==> config.mk <==
export PLATFORM = asap7
export DESIGN_NAME = ale_frame_sequencer_flat
export DESIGN_NICKNAME = d
export VERILOG_FILES = /design/src/rtl/ale_seq_if.sv /design/src/rtl/ale_frame_sequencer.sv /design/src/flat_wrapper.sv
export SDC_FILE = /design/constraint.sdc
export NUM_CORES = 1
export LEC_CHECK = 0
export ABC_AREA = 1
export BUFFER_PORTS_ARGS = -buffer_cell BUFx2_ASAP7_75t_R
export CAP_MARGIN = 20
export CORE_ASPECT_RATIO = 0.8
export CORE_UTILIZATION = 50
export CORNER = BC
export CTS_CLUSTER_DIAMETER = 10
export DETAILED_ROUTE_END_ITERATION = 16
export PLACE_DENSITY = 0.79
export RECOVER_POWER = 25
export SLEW_MARGIN = 25
export SYNTH_ARGS = -nofsm -noshare
export SYNTH_HDL_FRONTEND = slang
export SYNTH_SLANG_ARGS = --single-unit
export TNS_END_PERCENT = 50
==> constraint.sdc <==
# times in ps, capacitances in fF
create_clock -name clk -period 315 [get_ports clk]
set_input_delay 63 -clock clk [delete_from_list [all_inputs] [get_ports clk]]
set_output_delay 63 -clock clk [all_outputs]
set_load 10 [all_outputs]
==> src/rtl/ale_seq_if.sv <==
// Handshake and data bundle between the frame sequencer, its window source,
// the atmospheric light estimator and the recovery stages.
interface ale_seq_if #(
  parameter int unsigned IMG_W = 512,
  parameter int unsigned IMG_H = 512
);
  localparam int unsigned CW = (IMG_W > 1) ? $clog2(IMG_W) : 1;
  localparam int unsigned RW = (IMG_H > 1) ? $clog2(IMG_H) : 1;

  logic          start;
  logic          reuse_a;
  logic          pix_valid;
  logic          pix_ready;
  logic          ale_rst;
  logic          ale_valid;
  logic [7:0]    ale_a_r, ale_a_g, ale_a_b;
  logic [9:0]    ale_inv_r, ale_inv_g, ale_inv_b;
  logic [7:0]    a_r, a_g, a_b;
  logic [9:0]    inv_a_r, inv_a_g, inv_a_b;
  logic          a_valid;
  logic          out_valid;
  logic [CW-1:0] out_col;
  logic [RW-1:0] out_row;
  logic          out_last;
  logic          busy;
  logic          done;

  // Sequencer side
  modport master (
    input  start, reuse_a, pix_valid,
    input  ale_a_r, ale_a_g, ale_a_b, ale_inv_r, ale_inv_g, ale_inv_b,
    output pix_ready, ale_rst, ale_valid,
    output a_r, a_g, a_b, inv_a_r, inv_a_g, inv_a_b, a_valid,
    output out_valid, out_col, out_row, out_last, busy, done
  );

  // Surrounding pipeline side
  modport slave (
    output start, reuse_a, pix_valid,
    output ale_a_r, ale_a_g, ale_a_b, ale_inv_r, ale_inv_g, ale_inv_b,
    input  pix_ready, ale_rst, ale_valid,
    input  a_r, a_g, a_b, inv_a_r, inv_a_g, inv_a_b, a_valid,
    input  out_valid, out_col, out_row, out_last, busy, done
  );
endinterface

==> src/rtl/ale_frame_sequencer.sv <==
// Two-pass frame controller around the atmospheric light estimator.
// Optional SEQ_REUSE_A_EN lets a start skip pass 1 and reuse the latched A.
module ale_frame_sequencer #(
  parameter int unsigned IMG_W       = 512,
  parameter int unsigned IMG_H       = 512,
  parameter int unsigned ALE_LATENCY = 3
) (
  input  logic       clk,
  input  logic       rst,
  ale_seq_if.master  bus
);
  localparam int unsigned CW = (IMG_W > 1) ? $clog2(IMG_W) : 1;
  localparam int unsigned RW = (IMG_H > 1) ? $clog2(IMG_H) : 1;
  localparam int unsigned DW = (ALE_LATENCY > 1) ? $clog2(ALE_LATENCY) : 1;
  localparam logic [CW-1:0] COL_MAX   = CW'(IMG_W - 1);
  localparam logic [RW-1:0] ROW_MAX   = RW'(IMG_H - 1);
  localparam logic [DW-1:0] DRAIN_MAX = DW'(ALE_LATENCY - 1);

  typedef enum logic [2:0] {
    S_IDLE, S_CLEAR, S_PASS1, S_DRAIN, S_LATCH, S_PASS2, S_DONE
  } state_t;

  state_t        state, state_nxt;
  logic [CW-1:0] col;
  logic [RW-1:0] row;
  logic [DW-1:0] drain_cnt;
  logic          in_pass_c, xfer_c, last_px_c, reuse_ok_c;

`ifdef SEQ_REUSE_A_EN
  assign reuse_ok_c = bus.reuse_a & bus.a_valid;
`else
  logic unused_reuse_a;
  assign unused_reuse_a = bus.reuse_a;
  assign reuse_ok_c     = 1'b0;
`endif

  assign in_pass_c = (state == S_PASS1) || (state == S_PASS2);
  assign xfer_c    = in_pass_c & bus.pix_valid;
  assign last_px_c = (col == COL_MAX) && (row == ROW_MAX);
  assign bus.out_col = col;
  assign bus.out_row = row;

  always_ff @(posedge clk) begin
    if (rst) state <= S_IDLE;
    else     state <= state_nxt;
  end

  // Next state and the handshake outputs that must follow pix_valid in-cycle
  always_comb begin
    state_nxt     = state;
    bus.pix_ready = 1'b0;
    bus.ale_valid = 1'b0;
    bus.out_valid = 1'b0;
    bus.out_last  = 1'b0;
    case (state)
      S_IDLE:  if (bus.start) state_nxt = reuse_ok_c ? S_PASS2 : S_CLEAR;
      S_CLEAR: state_nxt = S_PASS1;
      S_PASS1: begin
        bus.pix_ready = 1'b1;
        bus.ale_valid = bus.pix_valid;
        if (bus.pix_valid && last_px_c) state_nxt = S_DRAIN;
      end
      S_DRAIN: if (drain_cnt == DRAIN_MAX) state_nxt = S_LATCH;
      S_LATCH: state_nxt = S_PASS2;
      S_PASS2: begin
        bus.pix_ready = 1'b1;
        bus.out_valid = bus.pix_valid;
        bus.out_last  = bus.pix_valid & last_px_c;
        if (bus.pix_valid && last_px_c) state_nxt = S_DONE;
      end
      S_DONE:  state_nxt = S_IDLE;
      default: state_nxt = S_IDLE;
    endcase
  end

  // Raster counters advance only on accepted windows; the final pixel wraps both
  always_ff @(posedge clk) begin
    if (rst) begin
      col <= '0;
      row <= '0;
    end else if (xfer_c) begin
      if (col == COL_MAX) begin
        col <= '0;
        row <= (row == ROW_MAX) ? '0 : row + 1'b1;
      end else begin
        col <= col + 1'b1;
      end
    end
  end

  always_ff @(posedge clk) begin
    if (rst || state != S_DRAIN) drain_cnt <= '0;
    else                         drain_cnt <= drain_cnt + 1'b1;
  end

  // Registered status and the latched estimator results
  always_ff @(posedge clk) begin
    if (rst) begin
      bus.ale_rst <= 1'b0;
      bus.busy    <= 1'b0;
      bus.done    <= 1'b0;
      bus.a_valid <= 1'b0;
      bus.a_r     <= '0;
      bus.a_g     <= '0;
      bus.a_b     <= '0;
      bus.inv_a_r <= '0;
      bus.inv_a_g <= '0;
      bus.inv_a_b <= '0;
    end else begin
      bus.ale_rst <= (state_nxt == S_CLEAR);
      bus.busy    <= (state_nxt != S_IDLE);
      bus.done    <= (state_nxt == S_DONE);
      if (state == S_LATCH) begin
        bus.a_valid <= 1'b1;
        bus.a_r     <= bus.ale_a_r;
        bus.a_g     <= bus.ale_a_g;
        bus.a_b     <= bus.ale_a_b;
        bus.inv_a_r <= bus.ale_inv_r;
        bus.inv_a_g <= bus.ale_inv_g;
        bus.inv_a_b <= bus.ale_inv_b;
      end
    end
  end
endmodule

==> src/flat_wrapper.sv <==
// flat-port wrapper written by rule: the top's interface ports become plain ports
module ale_frame_sequencer_flat 
#(
  parameter int unsigned IMG_W       = 512,
  parameter int unsigned IMG_H       = 512,
  parameter int unsigned ALE_LATENCY = 3
)
  (clk, rst, bus_start, bus_reuse_a, bus_pix_valid, bus_ale_a_r, bus_ale_a_g, bus_ale_a_b, bus_ale_inv_r, bus_ale_inv_g, bus_ale_inv_b, bus_pix_ready, bus_ale_rst, bus_ale_valid, bus_a_r, bus_a_g, bus_a_b, bus_inv_a_r, bus_inv_a_g, bus_inv_a_b, bus_a_valid, bus_out_valid, bus_out_col, bus_out_row, bus_out_last, bus_busy, bus_done);
  ale_seq_if #(.IMG_W(IMG_W), .IMG_H(IMG_H)) bus_i ();
  input  logic clk;
  input  logic rst;
  input wire logic [$bits(bus_i.start)-1:0] bus_start;
  input wire logic [$bits(bus_i.reuse_a)-1:0] bus_reuse_a;
  input wire logic [$bits(bus_i.pix_valid)-1:0] bus_pix_valid;
  input wire logic [$bits(bus_i.ale_a_r)-1:0] bus_ale_a_r;
  input wire logic [$bits(bus_i.ale_a_g)-1:0] bus_ale_a_g;
  input wire logic [$bits(bus_i.ale_a_b)-1:0] bus_ale_a_b;
  input wire logic [$bits(bus_i.ale_inv_r)-1:0] bus_ale_inv_r;
  input wire logic [$bits(bus_i.ale_inv_g)-1:0] bus_ale_inv_g;
  input wire logic [$bits(bus_i.ale_inv_b)-1:0] bus_ale_inv_b;
  output wire logic [$bits(bus_i.pix_ready)-1:0] bus_pix_ready;
  output wire logic [$bits(bus_i.ale_rst)-1:0] bus_ale_rst;
  output wire logic [$bits(bus_i.ale_valid)-1:0] bus_ale_valid;
  output wire logic [$bits(bus_i.a_r)-1:0] bus_a_r;
  output wire logic [$bits(bus_i.a_g)-1:0] bus_a_g;
  output wire logic [$bits(bus_i.a_b)-1:0] bus_a_b;
  output wire logic [$bits(bus_i.inv_a_r)-1:0] bus_inv_a_r;
  output wire logic [$bits(bus_i.inv_a_g)-1:0] bus_inv_a_g;
  output wire logic [$bits(bus_i.inv_a_b)-1:0] bus_inv_a_b;
  output wire logic [$bits(bus_i.a_valid)-1:0] bus_a_valid;
  output wire logic [$bits(bus_i.out_valid)-1:0] bus_out_valid;
  output wire logic [$bits(bus_i.out_col)-1:0] bus_out_col;
  output wire logic [$bits(bus_i.out_row)-1:0] bus_out_row;
  output wire logic [$bits(bus_i.out_last)-1:0] bus_out_last;
  output wire logic [$bits(bus_i.busy)-1:0] bus_busy;
  output wire logic [$bits(bus_i.done)-1:0] bus_done;
  assign bus_i.start = bus_start;
  assign bus_i.reuse_a = bus_reuse_a;
  assign bus_i.pix_valid = bus_pix_valid;
  assign bus_i.ale_a_r = bus_ale_a_r;
  assign bus_i.ale_a_g = bus_ale_a_g;
  assign bus_i.ale_a_b = bus_ale_a_b;
  assign bus_i.ale_inv_r = bus_ale_inv_r;
  assign bus_i.ale_inv_g = bus_ale_inv_g;
  assign bus_i.ale_inv_b = bus_ale_inv_b;
  assign bus_pix_ready = bus_i.pix_ready;
  assign bus_ale_rst = bus_i.ale_rst;
  assign bus_ale_valid = bus_i.ale_valid;
  assign bus_a_r = bus_i.a_r;
  assign bus_a_g = bus_i.a_g;
  assign bus_a_b = bus_i.a_b;
  assign bus_inv_a_r = bus_i.inv_a_r;
  assign bus_inv_a_g = bus_i.inv_a_g;
  assign bus_inv_a_b = bus_i.inv_a_b;
  assign bus_a_valid = bus_i.a_valid;
  assign bus_out_valid = bus_i.out_valid;
  assign bus_out_col = bus_i.out_col;
  assign bus_out_row = bus_i.out_row;
  assign bus_out_last = bus_i.out_last;
  assign bus_busy = bus_i.busy;
  assign bus_done = bus_i.done;
  ale_frame_sequencer #(.IMG_W(IMG_W), .IMG_H(IMG_H), .ALE_LATENCY(ALE_LATENCY)) u_core (.clk(clk), .rst(rst), .bus(bus_i));
endmodule
* Word-level counts from Yosys, hierarchy flattened
Cells that the tools add are included.
Storage, ports and cells: register bits after elaboration 81, output and inout bits 80
Cells by class: add/sub/neg operators 3, equality and inequality tests 11, mux-type cells 11, bitwise operators 2, reductions and logical operators 8
Operators by type and width (number):
- $add 9x1->9 const B | 2
- $eq 9x9->1 const B | 2
- $mux 9 | 2
- $pmux 3 s6 | 1
- $mux 3 | 4
- $eq 3x3->1 const B | 3
- $eq 3x1->1 const B | 2
- $eq 3x2->1 const B | 2
- $mux 1 | 4
- $logic_not 3->1 | 1
- $ne 3x2->1 const B | 1
- $reduce_bool 3->1 | 1
- $add 2x1->2 const B | 1
- $and 1x1->1 | 2
- $eq 2x2->1 const B | 1
- $logic_and 1x1->1 | 2
- $logic_or 1x1->1 | 2
- $reduce_and 2->1 | 1
- $reduce_or 2->1 | 1

* Longest topological paths before layout
Gate-level depths: netlist of run 1.
depth after elaboration 6, gate-level depth with buffers 9

* Least setup slack after synthesis of run 1
OpenSTA, ideal clock, no wires.
kind register to output, start point register u_core.col[2] (netlist: u_core.bus.out_col[2]), end point output port bus_out_last, data arrival time 180.3 ps, data required time 252.0 ps, slack 71.7 ps, cell stages (with the launch flop) 6, buffers on the path 0, cells stage by stage DFFHQNx1 > INVx1 > NAND2x1 > NOR3x1 > NAND2x1 > NOR2x1
On the way: word-level cells in the longest chain between the ends 4
Ends and longest elaborated chain:
- start, declared | line ale_frame_sequencer.sv:24 | logic [CW-1:0] col;
- start signal, assigned | line ale_frame_sequencer.sv:86 | col <= col + 1'b1;
- $eq 9x9->1 | line ale_frame_sequencer.sv:39 | assign last_px_c = (col == COL_MAX) && (row == ROW_MAX);
- $logic_and 1x1->1 | line ale_frame_sequencer.sv:39
- $and 1x1->1 | line ale_frame_sequencer.sv:68 | bus.out_last = bus.pix_valid & last_px_c;
- $mux 1 | line ale_frame_sequencer.sv:55 | case (state)
- end, declared | line flat_wrapper.sv:34 | output wire logic [$bits(bus_i.out_last)-1:0] bus_out_last;
Every way passes these cells.

* Final worst setup path of run 1
start point register u_core.col[0] (netlist: u_core.bus.out_col[0]), end point output port bus_out_last
The elaborated chain is that of the path after synthesis.

==> flow_summary.ini, run 1 <==
[synth]
synth_top_cell_area_share_pct = 44.09
ys_seq_elements = 81
synthTopCellsByArea = DFFHQNx1 (44%), OA21x2 (21%), INVx1 (7.3%)
syn_avg_cell_area_um2 = 0.1240
synthCells = 432
ys_seq_area_share_pct = 44.09
synth_cell_type_count = 22
synth_nets = 491
yosysTopAreaCell = DFFHQNx1
yosysWarnings = 1
netlist_area_um2 = 53.57

[power]
switching_share_pct = 21.61
leakage_nw = 45.91
vdd_ir_drop_max_mv = 3.435
clockPowerShare_pct = 43.4
p_per_area_nw_per_um2 = 11600
intPower_w = 0.0006065
pwr-share-seq_pct = 50.5
p_sw_w = 0.0001672
pwr-share-comb_pct = 6.1

[grt]
grt_pass1_vias = 3752
grt.overflow.total = 0
m3_usage_pct = 15.88
grt_max_degree = 56
grt_first_pass_wirelength_mm = 1.684
grt_busiest_layer = M2
track_usage_pct = 8.691
grt_util_m4_pct = 4.313
m2_usage_pct = 17.94

[setup_path]
r2r_end = u_core.bus.out_row[8]
reg2regPathDepth = 7
critPathMaxFanout = 4
r2r-start = u_core.state[2]
crit_arrival_ps = 222
slowest_stage = DFFHQNx1
end_kind = output pin
start_kind = flop
critPathRequiredTime_ps = 252
crit_chain = NOR2x1 -> NAND2x1 -> NOR3x1 -> NAND2x1 -> NOR2x1 -> BUFx2
worstSetupPathType = reg -> out
ff2ff_setup_slack_ps = 87
critical_path.max_stage_delay_ps = 50

[clock_tree]
numCtsBuffers = 9
clk_pin_slew_worst_paths_ps = 20
postCtsHoldBufs = 0
cts_max_path_buffers = 2
cts_htree_levels = 3
post_cts.repair.setup_buffers = 0
insertion_delay_ps = 48
cts_tree = done
cts_sinks = 81
cts-root-buf = BUFx4
post_cts_resize_count = 0

[sta]
finalSetupTns_ps = 0
fin_skew_ps = 2.965
rsz0062_at_grt = no
finalHoldViolations = 0
finalSetupViolations = 0
slew_headroom_pct = 53.51
worstMarginPinSlew_ps = 148.8
period_needed_ps = 284.6
clock.fmax_mhz = 3513
holdWs_ps = 27.90
drv_slew = 0
fin_crit_sh_pct = 90.36

[layout]
nets = 622
antenna_cells = 0
num-fill-cells = 558
regArea_um2 = 23.62
layout_common_cells = BUFx2 (139), OA21x2 (111), INVx1 (89)
layout_commonest_cell = BUFx2
final_layout_size_suffix_gt1_share_pct = 52.11
multi_input_area_um2 = 24.29
area_growth_pct = 24.52

[min_path]
hp-start = bus_ale_inv_r[2]
worstHoldPathType = in -> reg
worst_hold_path.endpoint = u_core.bus.inv_a_r[2]
holdPathStages = 2

[floorplanning]
die_x_um = 13.57
top_level_ports = 139
initial_utilization_pct = 52.27
die-area_um2 = 152.8
num_rows = 33
die_h_um = 11.26
coreArea_um2 = 102.5

[detailed_routing]
vias = 3905
vias_per_cell = 6.159
drc = 0
wire_per_inst_um = 1.667
first_pass_iters = 3
routed_wl_mm = 1.057
drtAntennaViolNets = 0
drt_iter0_drc = 69

[run]
cap_violations = 0

[placed_design]
io_buffers = 137
dp_hpwl_um = 795
gp_congestion = 0.5553

[run_status]
run_status = finished, final reports clean
[Yosys cell counts]
| master | instances |
|---|---|
| INVx3 | 3 |
| OR4x1 | 2 |
| XOR2x2 | 7 |
| INVx1 | 89 |
| AND3x1 | 4 |
| NAND2x1 | 34 |
| OA211x2 | 2 |
| OAI21x1 | 8 |
| AND3x2 | 1 |
| NAND3x1 | 1 |
| OA21x2 | 111 |
| AND4x1 | 2 |
| NOR2x2 | 4 |
| DFFHQNx1 | 81 |
| AND2x2 | 12 |
| AND5x1 | 1 |
| AO21x1 | 6 |
| BUFx2 | 21 |
| NOR2x1 | 27 |
| AOI21x1 | 12 |
| NOR3x1 | 3 |
| AOI211x1 | 1 |
[worst max-delay path by stage]
stage,end,cells past startpoint,startpoint,slack (ps)
after floorplan,bus_out_last,5,u_core.bus.out_col[2],72
after global placement,bus_out_last,8,bus_pix_valid,72
after detailed placement,bus_out_last,8,bus_pix_valid,69
after CTS,bus_out_last,6,u_core.bus.out_col[0],30
after global routing,bus_out_last,6,u_core.bus.out_col[0],21
final,bus_out_last,6,u_core.bus.out_col[0],30
[critical path: cells and delay by family, from the launching register on]
kind | cells | cell delay [ps]
buffers and inverters | 1 | 28
flip-flops | 1 | 50
AND/OR/NAND/NOR | 5 | 95
[sequential cells by signal (all words and copies together), names as in the netlist, 2 cells and up]
name                flops
u_core.bus.a_g          8
u_core.state            3
u_core.bus.inv_a_r     10
u_core.bus.out_row      9
u_core.bus.a_r          8
u_core.bus.inv_a_g     10
u_core.bus.out_col      9
u_core.bus.a_b          8
u_core.drain_cnt        2
u_core.bus.inv_a_b     10
[cells by family after synthesis]
| group | count (synthesis) | synth area share, % |
|---|---|---|
| simple gates | 91 | 16.03 |
| compound gates | 140 | 27.25 |
| buf+inv | 113 | 10.53 |
| xor+xnor | 7 | 2.096 |
| flops | 81 | 44.09 |
[metal layers]
metal	routed length, µm	share of wire (%)
M7	0	0
M6	0	0
M5	88	8.3
M4	117	11
M3	460	44
M2	390	37
[final cells by class]
type	instances	share of cell area, %
Inverter	92	6.164
Sequential cell	81	35.41
Multi-Input combinational cell	238	36.42
Tap cell	66	2.885
Timing Repair Buffer	141	15.45
Clock inverter	1	0.1093
Clock buffer	15	3.563
[power groups by stage]
stage	Combinational, W	Clock (W)	Sequential (W)
global route	0.0000487	0.000349	0.000390
CTS	0.0000473	0.000340	0.000391
global placement	0.0000468	0	0.000406
finish	0.0000470	0.000336	0.000391
detailed placement	0.0000471	0	0.000406
floorplan	0.0000270	0	0.000406
[per-stage QoR]
| step | power (W) | setup slack, ps | instances | util, % | area (µm²) |
|---|---|---|---|---|---|
| 2_1_floorplan | 0.0004326 | 71.65 | 432 | - | 53.57 |
| 3_3_place_gp | 0.0004525 | 71.78 | 618 | 62.74 | 64.30 |
| 3_5_place_dp | 0.0004529 | 69.41 | 618 | 62.74 | 64.30 |
| 4_1_cts | 0.0007778 | 30.31 | 634 | 65.13 | 66.75 |
| 5_1_grt | 0.0007881 | 20.76 | 634 | 65.09 | 66.70 |
| 6_report | 0.0007737 | 30.36 | 634 | 65.09 | 66.70 |
(Power assumes the default switching activity.)
==> inputs of run 2 (changes only) <==
--- a/config.mk
+++ b/config.mk
@@ -8,7 +8,7 @@
 export ABC_AREA = 1
 export BUFFER_PORTS_ARGS = -buffer_cell BUFx2_ASAP7_75t_R
 export CAP_MARGIN = 20
-export CORE_ASPECT_RATIO = 0.8
+export CORE_ASPECT_RATIO = 0.5
 export CORE_UTILIZATION = 50
 export CORNER = BC
 export CTS_CLUSTER_DIAMETER = 10
==> flow_summary.ini, run 2 (synthesized netlist as in run 1, its figures left out) <==
[run_status]
run_status = finished, final reports clean

[floorplanning]
die_x_um = 16.64
die_h_um = 9.319
num_rows = 26
coreArea_um2 = 102.4
top_level_ports = 139
initial_utilization_pct = 52.34
die-area_um2 = 155.0

[detailed_routing]
drc = 0
wire_per_inst_um = 1.691
drt_iter0_drc = 56
first_pass_iters = 2
routed_wl_mm = 1.050
drtAntennaViolNets = 0
vias = 3912
vias_per_cell = 6.300

[clock_tree]
post_cts.repair.setup_buffers = 0
numCtsBuffers = 9
clk_pin_slew_worst_paths_ps = 21
post_cts_resize_count = 0
postCtsHoldBufs = 0
insertion_delay_ps = 48
cts_tree = done
cts_max_path_buffers = 2
cts-root-buf = BUFx4
cts_sinks = 81
cts_htree_levels = 3

[layout]
reg_top3 = u_core.bus.inv_a_b x10, u_core.bus.inv_a_g x10, u_core.bus.inv_a_r x10
final_layout_size_suffix_gt1_share_pct = 52.20
layout_common_cells = BUFx2 (139), OA21x2 (111), INVx1 (89)
area_growth_pct = 24.20
layout_commonest_cell = BUFx2
antenna_cells = 0
nets = 624

[setup_path]
crit_arrival_ps = 219
end_kind = output pin
critPathTopFamily = simple AND/OR/NAND/NOR gates
slowest_stage = DFFHQNx1
worstSetupPathType = reg -> out
start_kind = flop
critPathRequiredTime_ps = 252
cp_num_buf_inv = 1
critical_path.max_stage_delay_ps = 50
cpMostUsedCell = NOR2x1
crit_chain = NOR2x1 -> NAND3x1 -> NOR2x1 -> NAND2x1 -> NOR2x1 -> BUFx2
critPathMaxFanout = 5

[grt]
m3_usage_pct = 15.65
track_usage_pct = 8.356
grt_util_m4_pct = 4.598
grt_first_pass_wirelength_mm = 1.686
m2_usage_pct = 16.82
grt_busiest_layer = M2
grt_pass1_vias = 3800
grt_max_degree = 39
grt.overflow.total = 0

[sta]
worstMarginPinSlew_ps = 94.96
fin_crit_sh_pct = 89.63
clock.fmax_mhz = 3542
finalHoldViolations = 0
rsz0062_at_grt = no
period_needed_ps = 282.3
slew_headroom_pct = 70.32
fin_skew_ps = 3.087
finalSetupViolations = 0
finalSetupTns_ps = 0
drv_slew = 0

[power]
p_per_area_nw_per_um2 = 11810
power.total_w = 0.0007855
leakage_nw = 46.30
vdd_ir_drop_max_mv = 3.879

[placed_design]
gp_congestion = 0.5406
io_buffers = 137
dp_hpwl_um = 791

[min_path]
worstHoldPathType = in -> reg

[run]
cap_violations = 0
[run 2: path summary, 6_finish.rpt]
path | slack, ps | endpoint | from | depth (start not counted)
setup / recovery | 33 | bus_out_last | u_core.bus.out_row[0] | 6
hold / removal | 27 | u_core.bus.inv_a_b[2] | bus_ale_inv_b[2] | 2
setup reg to reg | 84 | u_core.bus.out_row[8] | u_core.state[2] | 7
hold reg to reg | 41 | u_core.bus.out_row[3] | u_core.bus.out_row[3] | 1
[run 2: metal layers]
| layer | vias to the layer above | wire [µm] |
|---|---|---|
| M1 | 1614 | - |
| M2 | 1977 | 394 |
| M3 | 217 | 470 |
| M4 | 104 | 105 |
| M5 | 0 | 80 |
| M6 | 0 | 0 |
| M7 | - | 0 |
[run 2: layout make-up]
cell class	count	area, µm²
inverter	92	4.112
tap	52	1.516
fill	587	35.82
sequential	81	23.62
timing repair buffer	143	10.48
clock buffer	12	2.231
multi-input combinational	238	24.29
clock inverter	3	0.2770
[run 2: power by group]
part,internal (W),switching (W),total (W)
Clock,0.000201,0.000147,0.000349
Sequential,0.000388,0.00000222,0.000390
Combinational,0.0000200,0.0000266,0.0000467
[run 2: stage by stage]
stage	hold WS [ps]	util (%)	instances	setup slack, ps	area (µm²)
2_1_floorplan	38.00	-	432	71.65	53.57
3_3_place_gp	39.04	62.59	606	72.62	64.06
3_5_place_dp	39.65	62.59	606	72.12	64.06
4_1_cts	26.05	65.04	621	31.27	66.57
5_1_grt	24.18	65.00	621	22.42	66.53
6_report	27.09	65.00	621	32.67	66.53
[run 2: worst reg2reg max path: stages, from the launching register on]
cell      delay [ps]
DFFHQNx1          58
INVx3             11
AND3x1            22
OAI21x1           48
NOR2x2            38
INVx3             21
NAND2x1           10
AOI21x1           10
==> inputs of run 3 (changes only) <==
--- a/config.mk
+++ b/config.mk
@@ -6,7 +6,7 @@
 export NUM_CORES = 1
 export LEC_CHECK = 0
 export ABC_AREA = 1
-export BUFFER_PORTS_ARGS = -buffer_cell BUFx2_ASAP7_75t_R
+export BUFFER_PORTS_ARGS = -buffer_cell BUFx4_ASAP7_75t_R
 export CAP_MARGIN = 20
 export CORE_ASPECT_RATIO = 0.5
 export CORE_UTILIZATION = 50
==> flow_summary.ini, run 3 (synthesized netlist as in run 1, its figures left out) <==
[sta]
fin_skew_ps = 2.990
clock.fmax_mhz = 3567
period_needed_ps = 280.4
finalSetupTns_ps = 0
holdWs_ps = 32.91
drv_slew = 0
fin_crit_sh_pct = 89.01
finalHoldViolations = 0
rsz0062_at_grt = no
worstMarginPinSlew_ps = 168.2
finalSetupViolations = 0
slew_headroom_pct = 47.45
worst_slack_ps = 34.63

[clock_tree]
cts_tree = done
numCtsBuffers = 9
cts-root-buf = BUFx4
cts_sinks = 81
post_cts.repair.setup_buffers = 0
insertion_delay_ps = 47
postCtsHoldBufs = 0
cts_htree_levels = 3
clk_pin_slew_worst_paths_ps = 20
post_cts_resize_count = 0
cts_max_path_buffers = 2

[floorplanning]
coreArea_um2 = 102.4
die_h_um = 9.319
die-area_um2 = 155.0
initial_utilization_pct = 52.34
die_x_um = 16.64
num_rows = 26
top_level_ports = 139

[power]
p_sw_w = 0.0001671
leakage_nw = 50.90
vdd_ir_drop_max_mv = 3.235
p_per_area_nw_per_um2 = 11020
pwr-share-seq_pct = 50.4
pwr-share-comb_pct = 7.3
clockPowerShare_pct = 42.3
switching_share_pct = 21.59
intPower_w = 0.0006069

[layout]
area_growth_pct = 31.11
antenna_cells = 0
instances_no_fill = 621
num-fill-cells = 574
final_layout_size_suffix_gt1_share_pct = 52.37
fin_area_um2 = 70.23
layout_common_cells = BUFx4 (144), OA21x2 (111), INVx1 (89)
layout_commonest_cell = BUFx4
nets = 623
reg_top3 = u_core.bus.inv_a_b x10, u_core.bus.inv_a_g x10, u_core.bus.inv_a_r x10

[setup_path]
start_kind = flop
end_kind = output pin
critPathRequiredTime_ps = 252
critPathMaxFanout = 5
worstSetupPathType = reg -> out
crit_arrival_ps = 217

[detailed_routing]
dr_wl_m3_um = 446
drtAntennaViolNets = 0
vias = 3897
wire_per_inst_um = 1.665
route.m4.wl_um = 111
routed_wl_mm = 1.034
drc = 0
wl_m2_um = 394
first_pass_iters = 2
vias_per_cell = 6.275
drt_iter0_drc = 40

[grt]
grt_first_pass_wirelength_mm = 1.675
grt_pass1_vias = 3761
track_usage_pct = 8.221
grt.overflow.total = 0
grt_max_degree = 62

[run_status]
run_status = finished, final reports clean

[placed_design]
io_buffers = 137
dp_cells = 605
placed_area_um2 = 68.03
pre_cts_ws_ps = 70.42
gp_congestion = 0.5558
dp_hpwl_um = 771.2

[min_path]
worstHoldPathType = in -> reg

[run]
cap_violations = 0
[run 3: area by class of cell]
type | count | area (µm²) | share of cell area [%]
clock buffers | 15 | 2.245 | 3.197
clock inverters | 1 | 0.1021 | 0.1453
inverters | 92 | 4.112 | 5.854
multi-input cells | 238 | 24.30 | 34.61
flip-flops and latches | 81 | 23.62 | 33.63
well taps | 52 | 1.516 | 2.159
repair buffers | 142 | 14.33 | 20.41
[run 3: per-stage QoR]
step / utilization [%] / power (W)
3_3_place_gp: 66.47 / 0.0004633
4_1_cts: 68.76 / 0.0007784
2_1_floorplan: - / 0.0004326
5_1_grt: 68.62 / 0.0007895
3_5_place_dp: 66.47 / 0.0004634
6_report: 68.62 / 0.0007741
[run 3: critical path, stage by stage, from the launching register on]
cell and delay (ps):
DFFHQNx1 50, NOR2x1 28, NAND3x1 21, NOR2x1 13, NAND2x1 17, NOR2x1 12
BUFx4 27
[run 3: path summary, 6_finish.rpt]
path / cells past startpoint / to / from / slack, ps
worst min-delay path: 2 / u_core.bus.inv_a_g[8] / bus_ale_inv_g[8] / 33
worst max register to register: 8 / u_core.bus.out_col[3] / u_core.state[2] / 89
worst min register to register: 1 / u_core.bus.out_row[3] / u_core.bus.out_row[3] / 39
worst max-delay path: 6 / bus_out_last / u_core.bus.out_row[0] / 35
[run 3: power groups by stage]
stage	clock, W	combinational, W	sequential [W]
after floorplan	0	0.0000270	0.000406
after global placement	0	0.0000575	0.000406
after detailed placement	0	0.0000576	0.000406
after CTS	0.000330	0.0000577	0.000391
after global routing	0.000341	0.0000585	0.000390
final	0.000327	0.0000565	0.000391
[run 3: per-layer routing]
| metal | GRT usage, % | part of all wire (%) |
|---|---|---|
| M6 | 0 | 0 |
| M4 | 4.873 | 11 |
| M2 | 16.78 | 38 |
| M7 | 0 | 0 |
| M5 | 4.161 | 7.8 |
| M3 | 14.83 | 43 |
